## src/rtl/keypad_pkg.sv

```systemverilog
// Shared definitions for the keypad time-entry front end: key codes,
// entry FSM states, per-position digit limits and small decode helpers.
package keypad_pkg;

  localparam int NUM_KEYS   = 12;
  localparam int NUM_DIGITS = 6;

  localparam logic [3:0] KEY_0    = 4'd0;
  localparam logic [3:0] KEY_1    = 4'd1;
  localparam logic [3:0] KEY_2    = 4'd2;
  localparam logic [3:0] KEY_3    = 4'd3;
  localparam logic [3:0] KEY_4    = 4'd4;
  localparam logic [3:0] KEY_5    = 4'd5;
  localparam logic [3:0] KEY_6    = 4'd6;
  localparam logic [3:0] KEY_7    = 4'd7;
  localparam logic [3:0] KEY_8    = 4'd8;
  localparam logic [3:0] KEY_9    = 4'd9;
  localparam logic [3:0] KEY_STAR = 4'd10;
  localparam logic [3:0] KEY_HASH = 4'd11;

  typedef enum logic [1:0] {
    IDLE         = 2'd0,
    WAIT_DIGIT   = 2'd1,
    WAIT_CONFIRM = 2'd2,
    FULL         = 2'd3
  } entry_state_t;

  // Largest digit allowed at each position H1 H0 M1 M0 S1 S0.
  localparam logic [3:0] POS_LIMIT [0:NUM_DIGITS-1] =
    '{4'd2, 4'd9, 4'd5, 4'd9, 4'd5, 4'd9};
  // Hour units are capped lower once the hour tens digit is 2 (max 23).
  localparam logic [3:0] H0_LIMIT_AFTER_TWO = 4'd3;

  // Map a one-hot keypad vector to its key code; the caller guarantees one-hot.
  function automatic logic [3:0] key_decode(input logic [NUM_KEYS-1:0] keys);
    logic [3:0] code;
    code = KEY_0;
    for (int i = 0; i < 9; i++) begin
      if (keys[i]) code = 4'(i + 1);
    end
    if (keys[9])  code = KEY_STAR;
    if (keys[10]) code = KEY_0;
    if (keys[11]) code = KEY_HASH;
    return code;
  endfunction

  // True when digit may be confirmed at position pos given the hour tens digit.
  function automatic logic digit_legal(input logic [2:0] pos,
                                       input logic [3:0] digit,
                                       input logic [3:0] h1);
    logic [3:0] limit;
    limit = 4'd0;
    if (pos < 3'(NUM_DIGITS)) limit = POS_LIMIT[pos];
    if (pos == 3'd1 && h1 == 4'd2) limit = H0_LIMIT_AFTER_TWO;
    return digit <= limit;
  endfunction

endpackage

```

## src/rtl/keypad_time_entry_debounce.sv

```systemverilog
// Keypad synchroniser and debouncer (module keypad_debounce).
// With KEYPAD_DEBOUNCE_EN defined, a key vector must be seen unchanged on
// DEBOUNCE_CYCLES consecutive synchronised samples before it is passed on;
// otherwise the synchronised vector is passed straight through.
module keypad_debounce
  import keypad_pkg::*;
#(
  parameter int DEBOUNCE_CYCLES = 4
) (
  input  logic                clk,
  input  logic                rst,
  input  logic [NUM_KEYS-1:0] keypad_in,
  output logic [NUM_KEYS-1:0] stable_keys
);

  logic [NUM_KEYS-1:0] sync1;
  logic [NUM_KEYS-1:0] sync2;

  if (DEBOUNCE_CYCLES < 1 || DEBOUNCE_CYCLES > 255) begin : g_bad_debounce
    $error("keypad_debounce: DEBOUNCE_CYCLES must be within 1..255");
  end

  // Two-flop synchroniser for the asynchronous keypad lines.
  always_ff @(posedge clk or posedge rst) begin
    if (rst) begin
      sync1 <= '0;
      sync2 <= '0;
    end else begin
      sync1 <= keypad_in;
      sync2 <= sync1;
    end
  end

`ifdef KEYPAD_DEBOUNCE_EN
  localparam logic [7:0] DB_LIMIT = 8'(DEBOUNCE_CYCLES);

  logic [NUM_KEYS-1:0] last_sample;
  logic [7:0]          run_cnt;
  logic [7:0]          run_next;

  // Length of the current run of identical samples; a change restarts at one.
  always_comb begin
    run_next = run_cnt;
    if (sync2 != last_sample) begin
      run_next = 8'd1;
    end else if (run_cnt != 8'hFF) begin
      run_next = run_cnt + 8'd1;
    end
  end

  // Track the run and accept the vector once it has been steady long enough.
  always_ff @(posedge clk or posedge rst) begin
    if (rst) begin
      last_sample <= '0;
      run_cnt     <= '0;
      stable_keys <= '0;
    end else begin
      last_sample <= sync2;
      run_cnt     <= run_next;
      if (run_next >= DB_LIMIT) stable_keys <= sync2;
    end
  end
`else
  assign stable_keys = sync2;
`endif

endmodule

```

## src/rtl/keypad_time_entry.sv

```systemverilog
// Keypad time entry: turns raw one-hot keypad activity into single key
// presses and assembles a confirmed HH:MM:SS BCD entry for the controller.
// Optional macro KEYPAD_DEBOUNCE_EN enables the debounce counter.
module keypad_time_entry
  import keypad_pkg::*;
#(
  parameter int DEBOUNCE_CYCLES = 4
) (
  input  logic                clk,
  input  logic                rst,
  input  logic                enable,
  input  logic [NUM_KEYS-1:0] keypad_in,
  output logic                key_valid,
  output logic [3:0]          key_code,
  output logic [7:0]          hour_bcd,
  output logic [7:0]          min_bcd,
  output logic [7:0]          sec_bcd,
  output logic [2:0]          digit_cnt,
  output logic                entry_done,
  output logic                entry_err
);

  logic [NUM_KEYS-1:0] stable_keys;
  logic                key_pressed;
  logic                prev_pressed;

  entry_state_t                 state_q, state_d;
  logic [NUM_DIGITS-1:0][3:0]   buf_q, buf_d;
  logic [3:0]                   pending_q, pending_d;
  logic [2:0]                   cnt_d;
  logic [7:0]                   hour_d, min_d, sec_d;
  logic                         done_d, err_d;
  logic                         is_digit;

  keypad_debounce #(
    .DEBOUNCE_CYCLES(DEBOUNCE_CYCLES)
  ) u_debounce (
    .clk        (clk),
    .rst        (rst),
    .keypad_in  (keypad_in),
    .stable_keys(stable_keys)
  );

  // Chords and all-released both count as "no key".
  assign key_pressed = $onehot(stable_keys);
  assign is_digit    = (key_code <= KEY_9);

  // One pulse per released-to-pressed edge, latching the decoded key.
  always_ff @(posedge clk or posedge rst) begin
    if (rst) begin
      prev_pressed <= 1'b0;
      key_valid    <= 1'b0;
      key_code     <= KEY_0;
    end else begin
      prev_pressed <= key_pressed;
      key_valid    <= key_pressed && !prev_pressed;
      if (key_pressed && !prev_pressed) key_code <= key_decode(stable_keys);
    end
  end

  // Entry FSM: next state, digit buffer updates, commit and error pulses.
  always_comb begin
    state_d   = state_q;
    buf_d     = buf_q;
    pending_d = pending_q;
    cnt_d     = digit_cnt;
    hour_d    = hour_bcd;
    min_d     = min_bcd;
    sec_d     = sec_bcd;
    done_d    = 1'b0;
    err_d     = 1'b0;
    if (!enable) begin
      state_d   = IDLE;
      buf_d     = '0;
      pending_d = '0;
      cnt_d     = '0;
    end else begin
      unique case (state_q)
        IDLE: state_d = WAIT_DIGIT;
        WAIT_DIGIT: begin
          if (key_valid) begin
            if (is_digit) begin
              pending_d = key_code;
              state_d   = WAIT_CONFIRM;
            end else begin
              err_d = 1'b1;
            end
          end
        end
        WAIT_CONFIRM: begin
          if (key_valid) begin
            if (is_digit) begin
              pending_d = key_code;
            end else if (key_code == KEY_HASH &&
                         digit_legal(digit_cnt, pending_q, buf_q[0])) begin
              buf_d[digit_cnt] = pending_q;
              cnt_d            = digit_cnt + 3'd1;
              state_d          = (digit_cnt == 3'(NUM_DIGITS - 1)) ? FULL : WAIT_DIGIT;
            end else begin
              err_d   = 1'b1;
              state_d = WAIT_DIGIT;
            end
          end
        end
        FULL: begin
          if (key_valid) begin
            if (key_code == KEY_STAR) begin
              hour_d  = {buf_q[0], buf_q[1]};
              min_d   = {buf_q[2], buf_q[3]};
              sec_d   = {buf_q[4], buf_q[5]};
              done_d  = 1'b1;
              cnt_d   = '0;
              state_d = WAIT_DIGIT;
            end else begin
              err_d = 1'b1;
            end
          end
        end
        default: state_d = IDLE;
      endcase
    end
  end

  // Entry state, buffer and committed outputs.
  always_ff @(posedge clk or posedge rst) begin
    if (rst) begin
      state_q    <= IDLE;
      buf_q      <= '0;
      pending_q  <= '0;
      digit_cnt  <= '0;
      hour_bcd   <= '0;
      min_bcd    <= '0;
      sec_bcd    <= '0;
      entry_done <= 1'b0;
      entry_err  <= 1'b0;
    end else begin
      state_q    <= state_d;
      buf_q      <= buf_d;
      pending_q  <= pending_d;
      digit_cnt  <= cnt_d;
      hour_bcd   <= hour_d;
      min_bcd    <= min_d;
      sec_bcd    <= sec_d;
      entry_done <= done_d;
      entry_err  <= err_d;
    end
  end

endmodule
```

## config.mk

```make
export PLATFORM = asap7
export DESIGN_NAME = keypad_time_entry
export DESIGN_NICKNAME = d
export VERILOG_FILES = /design/src/rtl/keypad_pkg.sv /design/src/rtl/keypad_time_entry_debounce.sv /design/src/rtl/keypad_time_entry.sv
export SDC_FILE = /design/constraint.sdc
export NUM_CORES = 1
export LEC_CHECK = 0
export BUFFER_PORTS_ARGS = -buffer_cell BUFx4_ASAP7_75t_R
export CORE_MARGIN = 2
export CORE_UTILIZATION = 55
export CORNER = WC
export DETAILED_ROUTE_END_ITERATION = 12
export PLACE_DENSITY = 0.77
export SLEW_MARGIN = 30
export SYNTH_ARGS = -nofsm -noshare
export SYNTH_HDL_FRONTEND = slang
export SYNTH_SLANG_ARGS = --single-unit
```

## constraint.sdc

```tcl
# times in ps, capacitances in fF
create_clock -name clk -period 910 [get_ports clk]
set_clock_uncertainty 10 [all_clocks]
set_input_delay 182 -clock clk [delete_from_list [all_inputs] [get_ports clk]]
set_output_delay 182 -clock clk [all_outputs]
set_load 0.5 [all_outputs]
```

## asap7_excerpts/config.mk

```make
# Some lines of asap7/config.mk
# A value set with ?= is a default, which the design's own settings replace.
export DONT_USE_CELLS          = *x1p*_ASAP7* *xp*_ASAP7*
export DONT_USE_CELLS          += SDF* ICG*
export IO_PLACER_H             ?= M4
export IO_PLACER_V             ?= M5
export MIN_ROUTING_LAYER       ?= M2
export MIN_CLK_ROUTING_LAYER   ?= M4
export MAX_ROUTING_LAYER       ?= M7
```

## asap7_excerpts/tech.lef

```lef
# Some lines of asap7/lef/asap7_tech_1x_201209.lef
LAYER M1
  TYPE ROUTING ;
  DIRECTION VERTICAL ;
  PITCH 0.036 ;
  WIDTH 0.018 ;
END M1
LAYER M2
  TYPE ROUTING ;
  DIRECTION HORIZONTAL ;
  WIDTH 0.018 ;
  PITCH 0.045 0.036 ;
END M2
LAYER M3
  TYPE ROUTING ;
  DIRECTION VERTICAL ;
  PITCH 0.036 ;
  WIDTH 0.018 ;
END M3
LAYER M4
  TYPE ROUTING ;
  DIRECTION HORIZONTAL ;
  PITCH 0.048 ;
  WIDTH 0.024 ;
END M4
LAYER M5
  TYPE ROUTING ;
  DIRECTION VERTICAL ;
  PITCH 0.048 ;
  WIDTH 0.024 ;
END M5
LAYER M6
  TYPE ROUTING ;
  DIRECTION HORIZONTAL ;
  PITCH 0.064 ;
  WIDTH 0.032 ;
END M6
LAYER M7
  TYPE ROUTING ;
  DIRECTION VERTICAL ;
  PITCH 0.064 ;
  WIDTH 0.032 ;
  TYPE ROUTING ;
  DIRECTION VERTICAL ;
END M7
# Some lines of asap7/lef/asap7sc7p5t_28_R_1x_220121a.lef
SITE asap7sc7p5t
  CLASS CORE ;
  SIZE 0.054 BY 0.270 ;
END asap7sc7p5t
```

## asap7_excerpts/setRC.tcl

```tcl
# Some lines of asap7/setRC.tcl
# kohm/um and fF/um, for estimates until the routed wires are extracted.
set_layer_rc -layer M2 -resistance 4.62311E-02 -capacitance 1.84542E-01
set_layer_rc -layer M3 -resistance 3.63251E-02 -capacitance 1.53955E-01
set_layer_rc -layer M4 -resistance 2.03083E-02 -capacitance 1.89434E-01
set_layer_rc -layer M5 -resistance 1.93005E-02 -capacitance 1.71593E-01
set_layer_rc -layer M6 -resistance 1.18619E-02 -capacitance 1.76146E-01
set_layer_rc -layer M7 -resistance 1.25311E-02 -capacitance 1.47030E-01
set_wire_rc -signal -resistance 3.23151E-02 -capacitance 1.73323E-01
set_wire_rc -clock -resistance 5.13971E-02 -capacitance 1.44549E-01
```

## asap7_excerpts/cells.lib

```liberty
/* Parts of the Liberty data used for synthesis and timing (excerpt, values as in the source). It
   holds, for a selection of cell families, the type with the most instances after synthesis (run
   1). It also covers part of the worst setup path after synthesis (run 1). Delay tables are given
   for some arcs of that path, cut to the rows and columns near its slews and loads. Of an arc's
   conditions, only those that set its delay on the path are kept. Units and nominal conditions, the
   same in each file, are given once. Other cells, attributes and tables are omitted. */
/* asap7/lib/NLDM/asap7sc7p5t_AO_RVT_SS_nldm_211120.lib.gz */
library (asap7sc7p5t_AO_RVT_SS_nldm_211120) {
  delay_model : table_lookup;
  capacitive_load_unit (1,ff);
  leakage_power_unit : "1pW";
  time_unit : "1ps";
  voltage_unit : "1V";
  nom_temperature : 100;
  nom_voltage : 0.63;
  operating_conditions (PVT_0P63V_100C) {
    process : 1;
    temperature : 100;
    voltage : 0.63;
  }
  lu_table_template (delay_template_7x7_x1) {
    variable_1 : input_net_transition;
    variable_2 : total_output_net_capacitance;
  }
  cell (AO21x1_ASAP7_75t_R) {
    area : 0.08748;
    pin (Y) {
      direction : output;
      function : "(A1 * A2) + (B)";
      timing () {
        related_pin : "A1";
        timing_sense : positive_unate;
        timing_type : combinational;
        cell_fall (delay_template_7x7_x1) {
          index_1 ("40, 80");
          index_2 ("0.72, 1.44, 2.88, 5.76");
          values ( \
            "39.9389, 44.5827, 52.5318, 67.0777", \
            "48.8057, 53.6596, 61.813, 76.6121" \
          );
        }
      }
    }
    pin (A1) {
      direction : input;
      capacitance : 0.514506;
    }
    pin (A2) {
      direction : input;
      capacitance : 0.528252;
    }
    pin (B) {
      direction : input;
      capacitance : 0.529141;
    }
  }
}
/* asap7/lib/NLDM/asap7sc7p5t_INVBUF_RVT_SS_nldm_220122.lib.gz */
library (asap7sc7p5t_INVBUF_RVT_SS_nldm_211120) {
  lu_table_template (delay_template_7x7_x1) {
    variable_1 : input_net_transition;
    variable_2 : total_output_net_capacitance;
  }
  cell (BUFx2_ASAP7_75t_R) {
    area : 0.0729;
    leakage_power () {
      value : 1885.9;
    }
    pin (Y) {
      direction : output;
      function : "A";
    }
    pin (A) {
      direction : input;
      capacitance : 0.5065;
    }
  }
  cell (BUFx6f_ASAP7_75t_R) {
    area : 0.1458;
    pin (Y) {
      direction : output;
      function : "A";
      timing () {
        related_pin : "A";
        timing_sense : positive_unate;
        timing_type : combinational;
        cell_rise (delay_template_7x7_x1) {
          index_1 ("20, 40");
          index_2 ("2.88, 5.76, 11.52");
          values ( \
            "26.0903, 29.8465, 36.5101", \
            "32.6793, 36.4116, 43.1712" \
          );
        }
        cell_fall (delay_template_7x7_x1) {
          index_1 ("20, 40");
          index_2 ("2.88, 5.76");
          values ( \
            "28.8082, 32.1925", \
            "35.6888, 39.0962" \
          );
        }
      }
    }
    pin (A) {
      direction : input;
      capacitance : 1.11924;
    }
  }
  cell (INVx1_ASAP7_75t_R) {
    area : 0.04374;
    leakage_power () {
      value : 707.158;
    }
    pin (Y) {
      direction : output;
      function : "!A";
    }
    pin (A) {
      direction : input;
      capacitance : 0.578766;
    }
  }
}
/* asap7/lib/NLDM/asap7sc7p5t_OA_RVT_SS_nldm_211120.lib.gz */
library (asap7sc7p5t_OA_RVT_SS_nldm_211120) {
  lu_table_template (delay_template_7x7_x1) {
    variable_1 : input_net_transition;
    variable_2 : total_output_net_capacitance;
  }
  cell (OA211x2_ASAP7_75t_R) {
    area : 0.11664;
    pin (Y) {
      direction : output;
      function : "(A1 * B * C) + (A2 * B * C)";
      timing () {
        related_pin : "B";
        timing_sense : positive_unate;
        timing_type : combinational;
        when : "(A1 * !A2 * C)";
        cell_rise (delay_template_7x7_x1) {
          index_1 ("20, 40, 80");
          index_2 ("1.44, 2.88");
          values ( \
            "42.9015, 49.4173", \
            "48.0849, 54.5806", \
            "56.939, 63.5229" \
          );
        }
      }
    }
    pin (A1) {
      direction : input;
      capacitance : 0.452518;
    }
    pin (A2) {
      direction : input;
      capacitance : 0.481403;
    }
    pin (B) {
      direction : input;
      capacitance : 0.364942;
    }
    pin (C) {
      direction : input;
      capacitance : 0.375156;
    }
  }
  cell (OA21x2_ASAP7_75t_R) {
    area : 0.10206;
    leakage_power () {
      value : 2495.68;
    }
    pin (Y) {
      direction : output;
      function : "(A1 * B) + (A2 * B)";
    }
    pin (A1) {
      direction : input;
      capacitance : 0.513005;
    }
    pin (A2) {
      direction : input;
      capacitance : 0.542924;
    }
    pin (B) {
      direction : input;
      capacitance : 0.531608;
    }
  }
}
/* asap7/lib/NLDM/asap7sc7p5t_SEQ_RVT_SS_nldm_220123.lib */
library (asap7sc7p5t_SEQ_RVT_SS_nldm_220123) {
  lu_table_template (delay_template_7x7) {
    variable_1 : input_net_transition;
    variable_2 : total_output_net_capacitance;
  }
  cell (DFFASRHQNx1_ASAP7_75t_R) {
    area : 0.37908;
    leakage_power () {
      value : 4004.39;
    }
    pin (QN) {
      direction : output;
      function : "IQN";
      timing () {
        related_pin : "CLK";
        timing_sense : non_unate;
        timing_type : rising_edge;
        cell_fall (delay_template_7x7) {
          index_1 ("5, 10");
          index_2 ("2.88, 5.76");
          values ( \
            "103.894, 124.444", \
            "105.75, 126.286" \
          );
        }
      }
    }
    pin (CLK) {
      direction : input;
      capacitance : 0.433982;
    }
    pin (D) {
      direction : input;
      capacitance : 0.527811;
    }
    pin (RESETN) {
      direction : input;
      capacitance : 0.704025;
    }
    pin (SETN) {
      direction : input;
      capacitance : 1.02641;
    }
    ff (IQN,IQNN) {
      clear : "!SETN";
      clocked_on : "CLK";
      next_state : "!D";
      preset : "!RESETN";
    }
  }
}
/* asap7/lib/NLDM/asap7sc7p5t_SIMPLE_RVT_SS_nldm_211120.lib.gz */
library (asap7sc7p5t_SIMPLE_RVT_SS_nldm_211120) {
  lu_table_template (delay_template_7x7_x1) {
    variable_1 : input_net_transition;
    variable_2 : total_output_net_capacitance;
  }
  cell (NAND2x1_ASAP7_75t_R) {
    area : 0.08748;
    leakage_power () {
      value : 1019.9;
    }
    pin (Y) {
      direction : output;
      function : "(!A) + (!B)";
      timing () {
        related_pin : "B";
        timing_sense : negative_unate;
        timing_type : combinational;
        cell_rise (delay_template_7x7_x1) {
          index_1 ("10, 20");
          index_2 ("0.72, 1.44");
          values ( \
            "13.9611, 18.9133", \
            "17.548, 22.3197" \
          );
        }
      }
    }
    pin (A) {
      direction : input;
      capacitance : 0.924899;
    }
    pin (B) {
      direction : input;
      capacitance : 0.924444;
    }
  }
  cell (OR4x2_ASAP7_75t_R) {
    area : 0.11664;
    pin (Y) {
      direction : output;
      function : "(A) + (B) + (C) + (D)";
      timing () {
        related_pin : "D";
        timing_sense : positive_unate;
        timing_type : combinational;
        cell_fall (delay_template_7x7_x1) {
          index_1 ("20, 40");
          index_2 ("1.44, 2.88, 5.76");
          values ( \
            "73.4772, 80.8113, 92.2387", \
            "76.6052, 83.9316, 95.3649" \
          );
        }
      }
    }
    pin (A) {
      direction : input;
      capacitance : 0.552405;
    }
    pin (B) {
      direction : input;
      capacitance : 0.507768;
    }
    pin (C) {
      direction : input;
      capacitance : 0.505396;
    }
    pin (D) {
      direction : input;
      capacitance : 0.523285;
    }
  }
}
```

=== Use of the excerpt's cells after synthesis (run 1) ===
{| class="wikitable"
|+ Cells by type
! cell !! number !! area (um^2)
|-
| DFFASRHQNx1 || 89 || 33.738
|-
| INVx1 || 60 || 2.624
|-
| NAND2x1 || 55 || 4.811
|-
| OA21x2 || 34 || 3.470
|-
| BUFx2 || 25 || 1.822
|-
| OA211x2 || 24 || 2.799
|-
| AO21x1 || 14 || 1.225
|-
| BUFx6f || 8 || 1.166
|-
| OR4x2 || 1 || 0.117
|-
| types not in the excerpt (30) || 106 || 11.649
|-
| total || 416 || 63.423
|}

=== Slew, load and delay along the worst setup path after synthesis (run 1) ===
OpenSTA, ideal clock, no wires.

* Kind: register to register
* Clock arrival at the launching flip-flop: 0.0 ps

{| class="wikitable"
|+ Arcs
! cell !! pins !! edge in and out !! input slew (ps) !! load capacitance (fF) !! cell delay (ps)
|-
| DFFASRHQNx1 || CLK to QN || rise to fall || 0.0 || 3.63 || 107.4
|-
| AO21x1 || A1 to Y || fall to fall || 67.1 || 2.56 || 57.0
|-
| OR4x1 || D to Y || fall to fall || 33.9 || 0.52 || 60.2
|-
| OR4x2 || D to Y || fall to fall || 21.3 || 3.00 || 81.5
|-
| OR4x1 || D to Y || fall to fall || 36.7 || 1.12 || 65.9
|-
| BUFx6f || A to Y || fall to fall || 26.6 || 4.72 || 33.3
|-
| NAND2x1 || B to Y || fall to rise || 15.5 || 0.36 || 13.5
|-
| OA211x2 || B to Y || rise to rise || 25.4 || 1.12 || 42.9
|-
| BUFx6f || A to Y || rise to rise || 21.0 || 0.53 || 23.3
|}

* Data arrival time: 485.0 ps
* Required time: 867.5 ps
* Path slack: 382.6 ps

==> impl_metrics.json, run 1 <==
{
  "critPathSlowestCell": "DFFASRHQNx1",
  "portBuffers": 48,
  "gr-total-overflow": 0,
  "maxSlewHeadroom": 0.522,
  "async_flop_share": 1.00,
  "cts_sinks": 89,
  "final_layout_size_suffix_gt1_frac": 0.297,
  "insertion_delay_ps": 96,
  "cts-buffers-inserted": 9,
  "place_ws_ps": 352,
  "drcViolationCount": 0,
  "powerDensity_nw_per_um2": 2160,
  "setup_viol_count_final": 0,
  "max_clock_freq_mhz": 1760,
  "yosysTopAreaCell": "DFFASRHQNx1",
  "hold_path_class": "reg -> reg",
  "setup_ws_ps": 341,
  "tightest_slew_ps": 153,
  "design.final.nets": 545,
  "cp.arrival_ps": 627,
  "outcome": "finished, final reports clean",
  "grt_max_degree": 50,
  "dominantRegCellSynth": "DFFASRHQNx1",
  "via_count": 3867,
  "cp_slowest_stage_delay_ps": 157,
  "postCtsSetupRepairBufs": 0,
  "layout_min_cycle_time_ps": 569,
  "regToRegSetupSlack_ps": 341,
  "drt_wl_total_mm": 1.01,
  "hold_slack_ps": 52.6,
  "grt_first_pass_wirelength_mm": 1.69,
  "ant_nets": 0,
  "place.gp.congestion": 0.556,
  "fin_crit_sh": 0.625,
  "ctsHoldBuffers": 0,
  "finalInstanceArea_um2": 74.4,
  "hpwl_um": 775,
  "grtUsageTotal": 0.0588,
  "synth_warnings": 1,
  "hold_viol_final": 0,
  "path_clk_slew_ps": 45,
  "yosysMostFrequentCell": "DFFASRHQNx1",
  "rsz0062_at_grt": "no",
  "initialDrtViolationCount": 125,
  "synth-seq-cells": 89,
  "synthTopCellsByCount": "DFFASRHQNx1 (89), INVx1 (60), NAND2x1 (55)",
  "synth_cell_types": 39,
  "dr.pass1.iters": 4,
  "wl_m3_um": 515,
  "grt_pass1_vias": 3642,
  "die_area_um2": 217,
  "path_class": "reg -> reg",
  "htreeDepth": 3,
  "drv_slew": 0,
  "path_common_cell": "NAND3x1",
  "wl_m2_um": 378,
  "cp_top_family": "simple AND/OR/NAND/NOR gates",
  "io_pins": 49,
  "max-vdd-ir-drop_v": 0.00151,
  "leakage_nw": 808,
  "netlist_instances": 416,
  "startpoint_type": "flip-flop",
  "avgSynthCellArea_um2": 0.152,
  "path_cells": "NAND3x1, AO21x2, NAND3x1, OR4x2, OR4x1, NAND2x1, OA211x2",
  "dpl_cell_area_um2": 71.5,
  "antenna_cells": 0,
  "synth_area_um2": 63.4,
  "ys_top_cells_by_area": "DFFASRHQNx1 (53%), NAND2x1 (7.6%), OA21x2 (5.5%)",
  "seq_area_frac_synth": 0.532,
  "cp-end-kind": "flip-flop",
  "die_h_um": 14.7,
  "core_um2": 112,
  "critPathBufInv": 0,
  "cts_tree": "done",
  "syn_to_final_growth_pct": 17.3,
  "vias_per_cell": 6.31,
  "start_util": 0.566,
  "routedWlPerCell_um": 1.64,
  "cts_resized": 0,
  "drv_cap": 0,
  "synth_top_cell_area_share": 0.532,
  "path_max_fanout": 9,
  "cp.required_ps": 969,
  "cts-root-buf": "BUFx4",
  "total_power_mw": 0.160,
  "die-width_um": 14.7,
  "setup-tns-final_ps": 0,
  "clk_path_buf_depth": 2,
  "wl_m4_um": 87,
  "rows": 39
}
==> placed cells by master, fill, tap and decap left out, types with 4 or more instances in the layout <==
cell type / n
BUFx4: 57
OR4x1: 4
AND2x2: 6
OA211x2: 24
AND3x1: 15
AO21x1: 14
OR3x1: 10
INVx2: 4
AOI21x1: 5
OAI21x1: 6
AND4x1: 9
DFFASRHQNx1: 89
NAND2x1: 55
TIEHIx1: 89
OA21x2: 34
INVx1: 59
NAND3x1: 4
XNOR2x2: 4
INVx3: 4
OR2x2: 5
==> worst paths after layout <==
check                                     from                         to  cells past startpoint
setup / recovery                  digit_cnt[1]                   buf_q[8]                      7
hold / removal             u_debounce.sync1[9]  u_debounce.stable_keys[9]                      1
setup reg to reg                  digit_cnt[1]                   buf_q[8]                      7
hold reg to reg            u_debounce.sync1[9]  u_debounce.stable_keys[9]                      1
max in group asynchronous                  rst                hour_bcd[6]                      3
min in group asynchronous                  rst  u_debounce.stable_keys[6]                      2
==> registers in the layout, summed over array words and instances (netlist names) <==
| name | count |
|---|---|
| digit_cnt | 3 |
| u_debounce.stable_keys | 12 |
| entry_done | 1 |
| key_code | 4 |
| min_bcd | 8 |
| state_q | 2 |
| hour_bcd | 8 |
| pending_q | 4 |
| key_valid | 1 |
| u_debounce.sync1 | 12 |
| sec_bcd | 8 |
| entry_err | 1 |
| buf_q | 24 |
| prev_pressed | 1 |
==> final cells by class <==
type | instances | area (µm²)
Fill cell | 593 | 37.6
Sequential cell | 89 | 33.7
Multi-Input combinational cell | 220 | 22.8
Timing Repair Buffer | 54 | 6.11
Tie cell | 89 | 3.89
Inverter | 67 | 3.12
Tap cell | 78 | 2.27
Clock inverter | 6 | 1.30
Clock buffer | 10 | 1.12
==> power breakdown <==
| group | leakage [nW] | internal (mW) | total (mW) | switching (mW) |
|---|---|---|---|---|
| sequential | 180 | 0.0628 | 0.0706 | 0.00762 |
| combinational | 597 | 0.0159 | 0.0339 | 0.0175 |
| clock | 30.5 | 0.0215 | 0.0558 | 0.0343 |
| total | 808 | 0.100 | 0.160 | 0.0593 |
==> metal layers <==
| layer | part of all wire | global-route usage | vias up |
|---|---|---|---|
| M7 | 0 | 0 | - |
| M6 | 0 | 0 | 0 |
| M5 | 0.023 | 0.0147 | 0 |
| M4 | 0.087 | 0.0226 | 29 |
| M3 | 0.51 | 0.122 | 175 |
| M2 | 0.38 | 0.128 | 2186 |
| M1 | - | - | 1477 |
==> worst register-to-register path, stage delays in order, from the launching register on <==
cell and delay [ps]:
DFFASRHQNx1 157, NAND3x1 62, AO21x2 48, NAND3x1 17
OR4x2 82, OR4x1 94, NAND2x1 30, OA211x2 42
==> per-stage QoR <==
step                      cells  utilization
after floorplan             504            -
after global placement      593        0.633
after detailed placement    595        0.638
after CTS                   611        0.660
after global routing        613        0.664
final                       613        0.664
==> cell families (layout without fill, tap and decap cells) <==
logic type	after synthesis	in the layout	share of synthesized area
and+or+nand+nor	117	117	0.174
buffers and inverters	106	137	0.107
AOI/OAI and AO/OA	93	93	0.160
DFF	89	89	0.532
xor gates and xnor gates	9	9	0.0237
adders and majority gates	1	1	0.00207
other	1	89	0.000690
No activity file was read; power rests on OpenSTA's default activity.
==> inputs of run 2 (changes only) <==
--- a/config.mk
+++ b/config.mk
@@ -5,12 +5,13 @@
 export SDC_FILE = /design/constraint.sdc
 export NUM_CORES = 1
 export LEC_CHECK = 0
+export ABC_AREA = 1
 export BUFFER_PORTS_ARGS = -buffer_cell BUFx4_ASAP7_75t_R
 export CORE_MARGIN = 2
-export CORE_UTILIZATION = 55
+export CORE_UTILIZATION = 54
 export CORNER = WC
 export DETAILED_ROUTE_END_ITERATION = 12
-export PLACE_DENSITY = 0.77
+export PLACE_DENSITY = 0.78
 export SLEW_MARGIN = 30
 export SYNTH_ARGS = -nofsm -noshare
 export SYNTH_HDL_FRONTEND = slang
==> constraint.sdc (replaced) <==
# times in ps, capacitances in fF
create_clock -name clk -period 510 [get_ports clk]
set_clock_uncertainty 10 [all_clocks]
set_input_delay 102 -clock clk [delete_from_list [all_inputs] [get_ports clk]]
set_output_delay 102 -clock clk [all_outputs]
set_load 0.5 [all_outputs]
==> impl_metrics.json, run 2 <==
{
  "outcome": "finished, violations left",
  "violations": "negative setup slack",
  "clk_path_buf_depth": 2,
  "hpwl_um": 887,
  "hold_viol_final": 0,
  "path_max_fanout": 5,
  "drt_wl_total_mm": 1.10,
  "final_layout_size_suffix_gt1_frac": 0.237,
  "yosysMostFrequentCell": "DFFASRHQNx1",
  "insertion_delay_ps": 92,
  "path_class": "reg -> reg",
  "leakage_nw": 852,
  "total_power_mw": 0.336,
  "tightest_slew_ps": 175,
  "dominantRegCellSynth": "DFFASRHQNx1",
  "layout_min_cycle_time_ps": 550,
  "netlist_instances": 460,
  "drv_slew": 0,
  "ant_nets": 0,
  "dr.pass1.iters": 3,
  "antenna_cells": 0,
  "synth_area_um2": 65.5,
  "wl_m3_um": 588,
  "synthSimpleGateAreaFrac": 0.229,
  "rsz0062_at_grt": "yes",
  "regMostFlops": "buf_q",
  "cp-end-kind": "flip-flop",
  "most-common-layout-cells": "DFFASRHQNx1 (89), TIEHIx1 (89), INVx1 (78)",
  "setup_ws_ps": -39.6,
  "drv_cap": 0,
  "synth_cell_types": 34,
  "top_regs": "buf_q (24), u_debounce.stable_keys (12), u_debounce.sync1 (12)",
  "design.final.nets": 656,
  "die_h_um": 15.0,
  "htreeDepth": 3,
  "dpl_cell_area_um2": 78.1,
  "io_pins": 49,
  "die-width_um": 15.0,
  "max-vdd-ir-drop_v": 0.00205,
  "largest_reg_flops": 24,
  "cts_sinks": 89,
  "synth_comb_area_leader": "simple AND/OR/NAND/NOR gates",
  "synth_xor_area_frac": 0.0102,
  "power_frac_clock": 0.269,
  "syn_to_final_growth_pct": 24.5,
  "maxSlewHeadroom": 0.455,
  "seq_area_frac_synth": 0.515,
  "rows": 40,
  "avgSynthCellArea_um2": 0.142,
  "vias_per_cell": 5.86,
  "comb_power_share": 0.344,
  "synth_compound_area_frac": 0.170,
  "startpoint_type": "flip-flop",
  "grt_first_pass_wirelength_mm": 1.85,
  "start_util": 0.556,
  "cts_tree": "done",
  "swShare": 0.374,
  "finalInstanceArea_um2": 81.5,
  "gr-total-overflow": 0,
  "fin_crit_sh": 1.08,
  "grtUsageTotal": 0.0609,
  "setup-tns-final_ps": -201,
  "fin_cells": 726,
  "cp.arrival_ps": 600,
  "routedWlPerCell_um": 1.51,
  "ys_top_cells_by_area": "DFFASRHQNx1 (52%), AO21x1 (7.5%), NAND2x1 (6.8%)",
  "dp.cells": 692,
  "path_clk_slew_ps": 37,
  "fillers": 646,
  "max_clock_freq_mhz": 1820,
  "synth-seq-cells": 89,
  "p_seq_frac": 0.388,
  "grt_max_degree": 49,
  "drcViolationCount": 0,
  "wl_m4_um": 82,
  "via_count": 4256,
  "cts-root-buf": "BUFx4",
  "place.gp.congestion": 0.555,
  "hold_path_class": "in -> reg",
  "async_flop_share": 1.00,
  "core_um2": 118,
  "intPower_mw": 0.209,
  "initialDrtViolationCount": 126,
  "wl_m2_um": 403,
  "cts-buffers-inserted": 9,
  "powerDensity_nw_per_um2": 4120,
  "yosysTopAreaCell": "DFFASRHQNx1",
  "synth_warnings": 1,
  "fin_util": 0.692,
  "cp.required_ps": 561,
  "p_switching_mw": 0.126,
  "setup_viol_count_final": 6,
  "synthAdderAreaFrac": 0,
  "die_area_um2": 225,
  "synth_top_cell_area_share": 0.515,
  "portBuffers": 48,
  "synthTopCellsByCount": "DFFASRHQNx1 (89), INVx1 (82), AO21x1 (56)",
  "grt_pass1_vias": 4023
}
run 2: cell count changes after synthesis, sizes merged, moves of 5 or more:
cell,previous run,this run
NOR2,3,50
AO21,15,57
OA21,34,3
BUF,39,14
OA211,24,2
OAI21,6,28
INV,67,84
AND2,6,17
AND3,15,23
AND4,9,2
AOI21,5,12
XNOR2,7,1
OR2,5,0
run 2: timing repair:
action                                  CTS  global route
setup buffers                             1            10
hold buffers                              0             7
gates resized for setup                   2             7
pin swaps                                 9            16
endpoints found under the setup margin    9            10
endpoints found under the hold margin     0             7
run 2: path summary, 6_finish.rpt:
check                                          startpoint                        end  slack, ps  cells after the start
worst max-delay path            u_debounce.stable_keys[0]                  key_valid        -40                     13
worst min-delay path                         keypad_in[7]        u_debounce.sync1[7]          9                      1
worst max register to register  u_debounce.stable_keys[0]                  key_valid        -40                     13
min in group asynchronous                             rst                 min_bcd[1]         39                      2
max in group asynchronous                             rst                   buf_q[7]        303                      3
worst min register to register        u_debounce.sync1[8]  u_debounce.stable_keys[8]         51                      1
run 2: metal layers:
metal	part of all wire	global-route usage	vias up
M1	-	-	1713
M5	0.020	0.0169	0
M2	0.37	0.129	2339
M6	0	0	0
M7	0	0	-
M4	0.075	0.0186	31
M3	0.54	0.132	173
run 2: kinds of logic after synthesis:
group / after synthesis
flip-flops: 89
other: 1
AO/OA/AOI/OAI: 108
buffers and inverters: 98
AND/OR/NAND/NOR: 160
XOR/XNOR: 4
run 2: area by class of cell:
type | count | area [µm²] | area share
sequential | 89 | 33.7 | 0.414
multi-input combinational | 272 | 27.2 | 0.333
timing repair buffer | 96 | 8.92 | 0.109
tie | 89 | 3.89 | 0.0477
inverter | 84 | 3.83 | 0.0470
tap | 80 | 2.33 | 0.0286
clock buffer | 14 | 1.49 | 0.0182
clock inverter | 2 | 0.146 | 0.00179
run 2: critical path, stage by stage (launching register included):
cell         delay, ps
DFFASRHQNx1        113
BUFx3               41
XNOR2x2             51
NOR2x1              20
OAI21x1             25
BUFx6f              36
NAND3x2             15
AOI21x1             34
OAI21x1             29
NAND2x1             28
AND2x2              40
NAND2x2             22
BUFx3               34
NOR2x1              16
run 2: through the flow:
| step | hold WS, ps | worst slack [ps] |
|---|---|---|
| detailed placement | 58.2 | -33.6 |
| CTS | 3.65 | -32.8 |
| floorplan | 57.2 | -6.64 |
| global route | 0.366 | -63.2 |
| finish | 9.01 | -39.6 |
| global placement | 57.4 | -20.8 |
run 2: power by group through the flow:
stage | clock network (mW) | logic, mW | registers [mW]
after global routing | 0.0971 | 0.122 | 0.131
after CTS | 0.0916 | 0.110 | 0.130
after floorplan | 0 | 0.0878 | 0.130
final | 0.0902 | 0.116 | 0.130
after detailed placement | 0 | 0.109 | 0.134
after global placement | 0 | 0.107 | 0.133
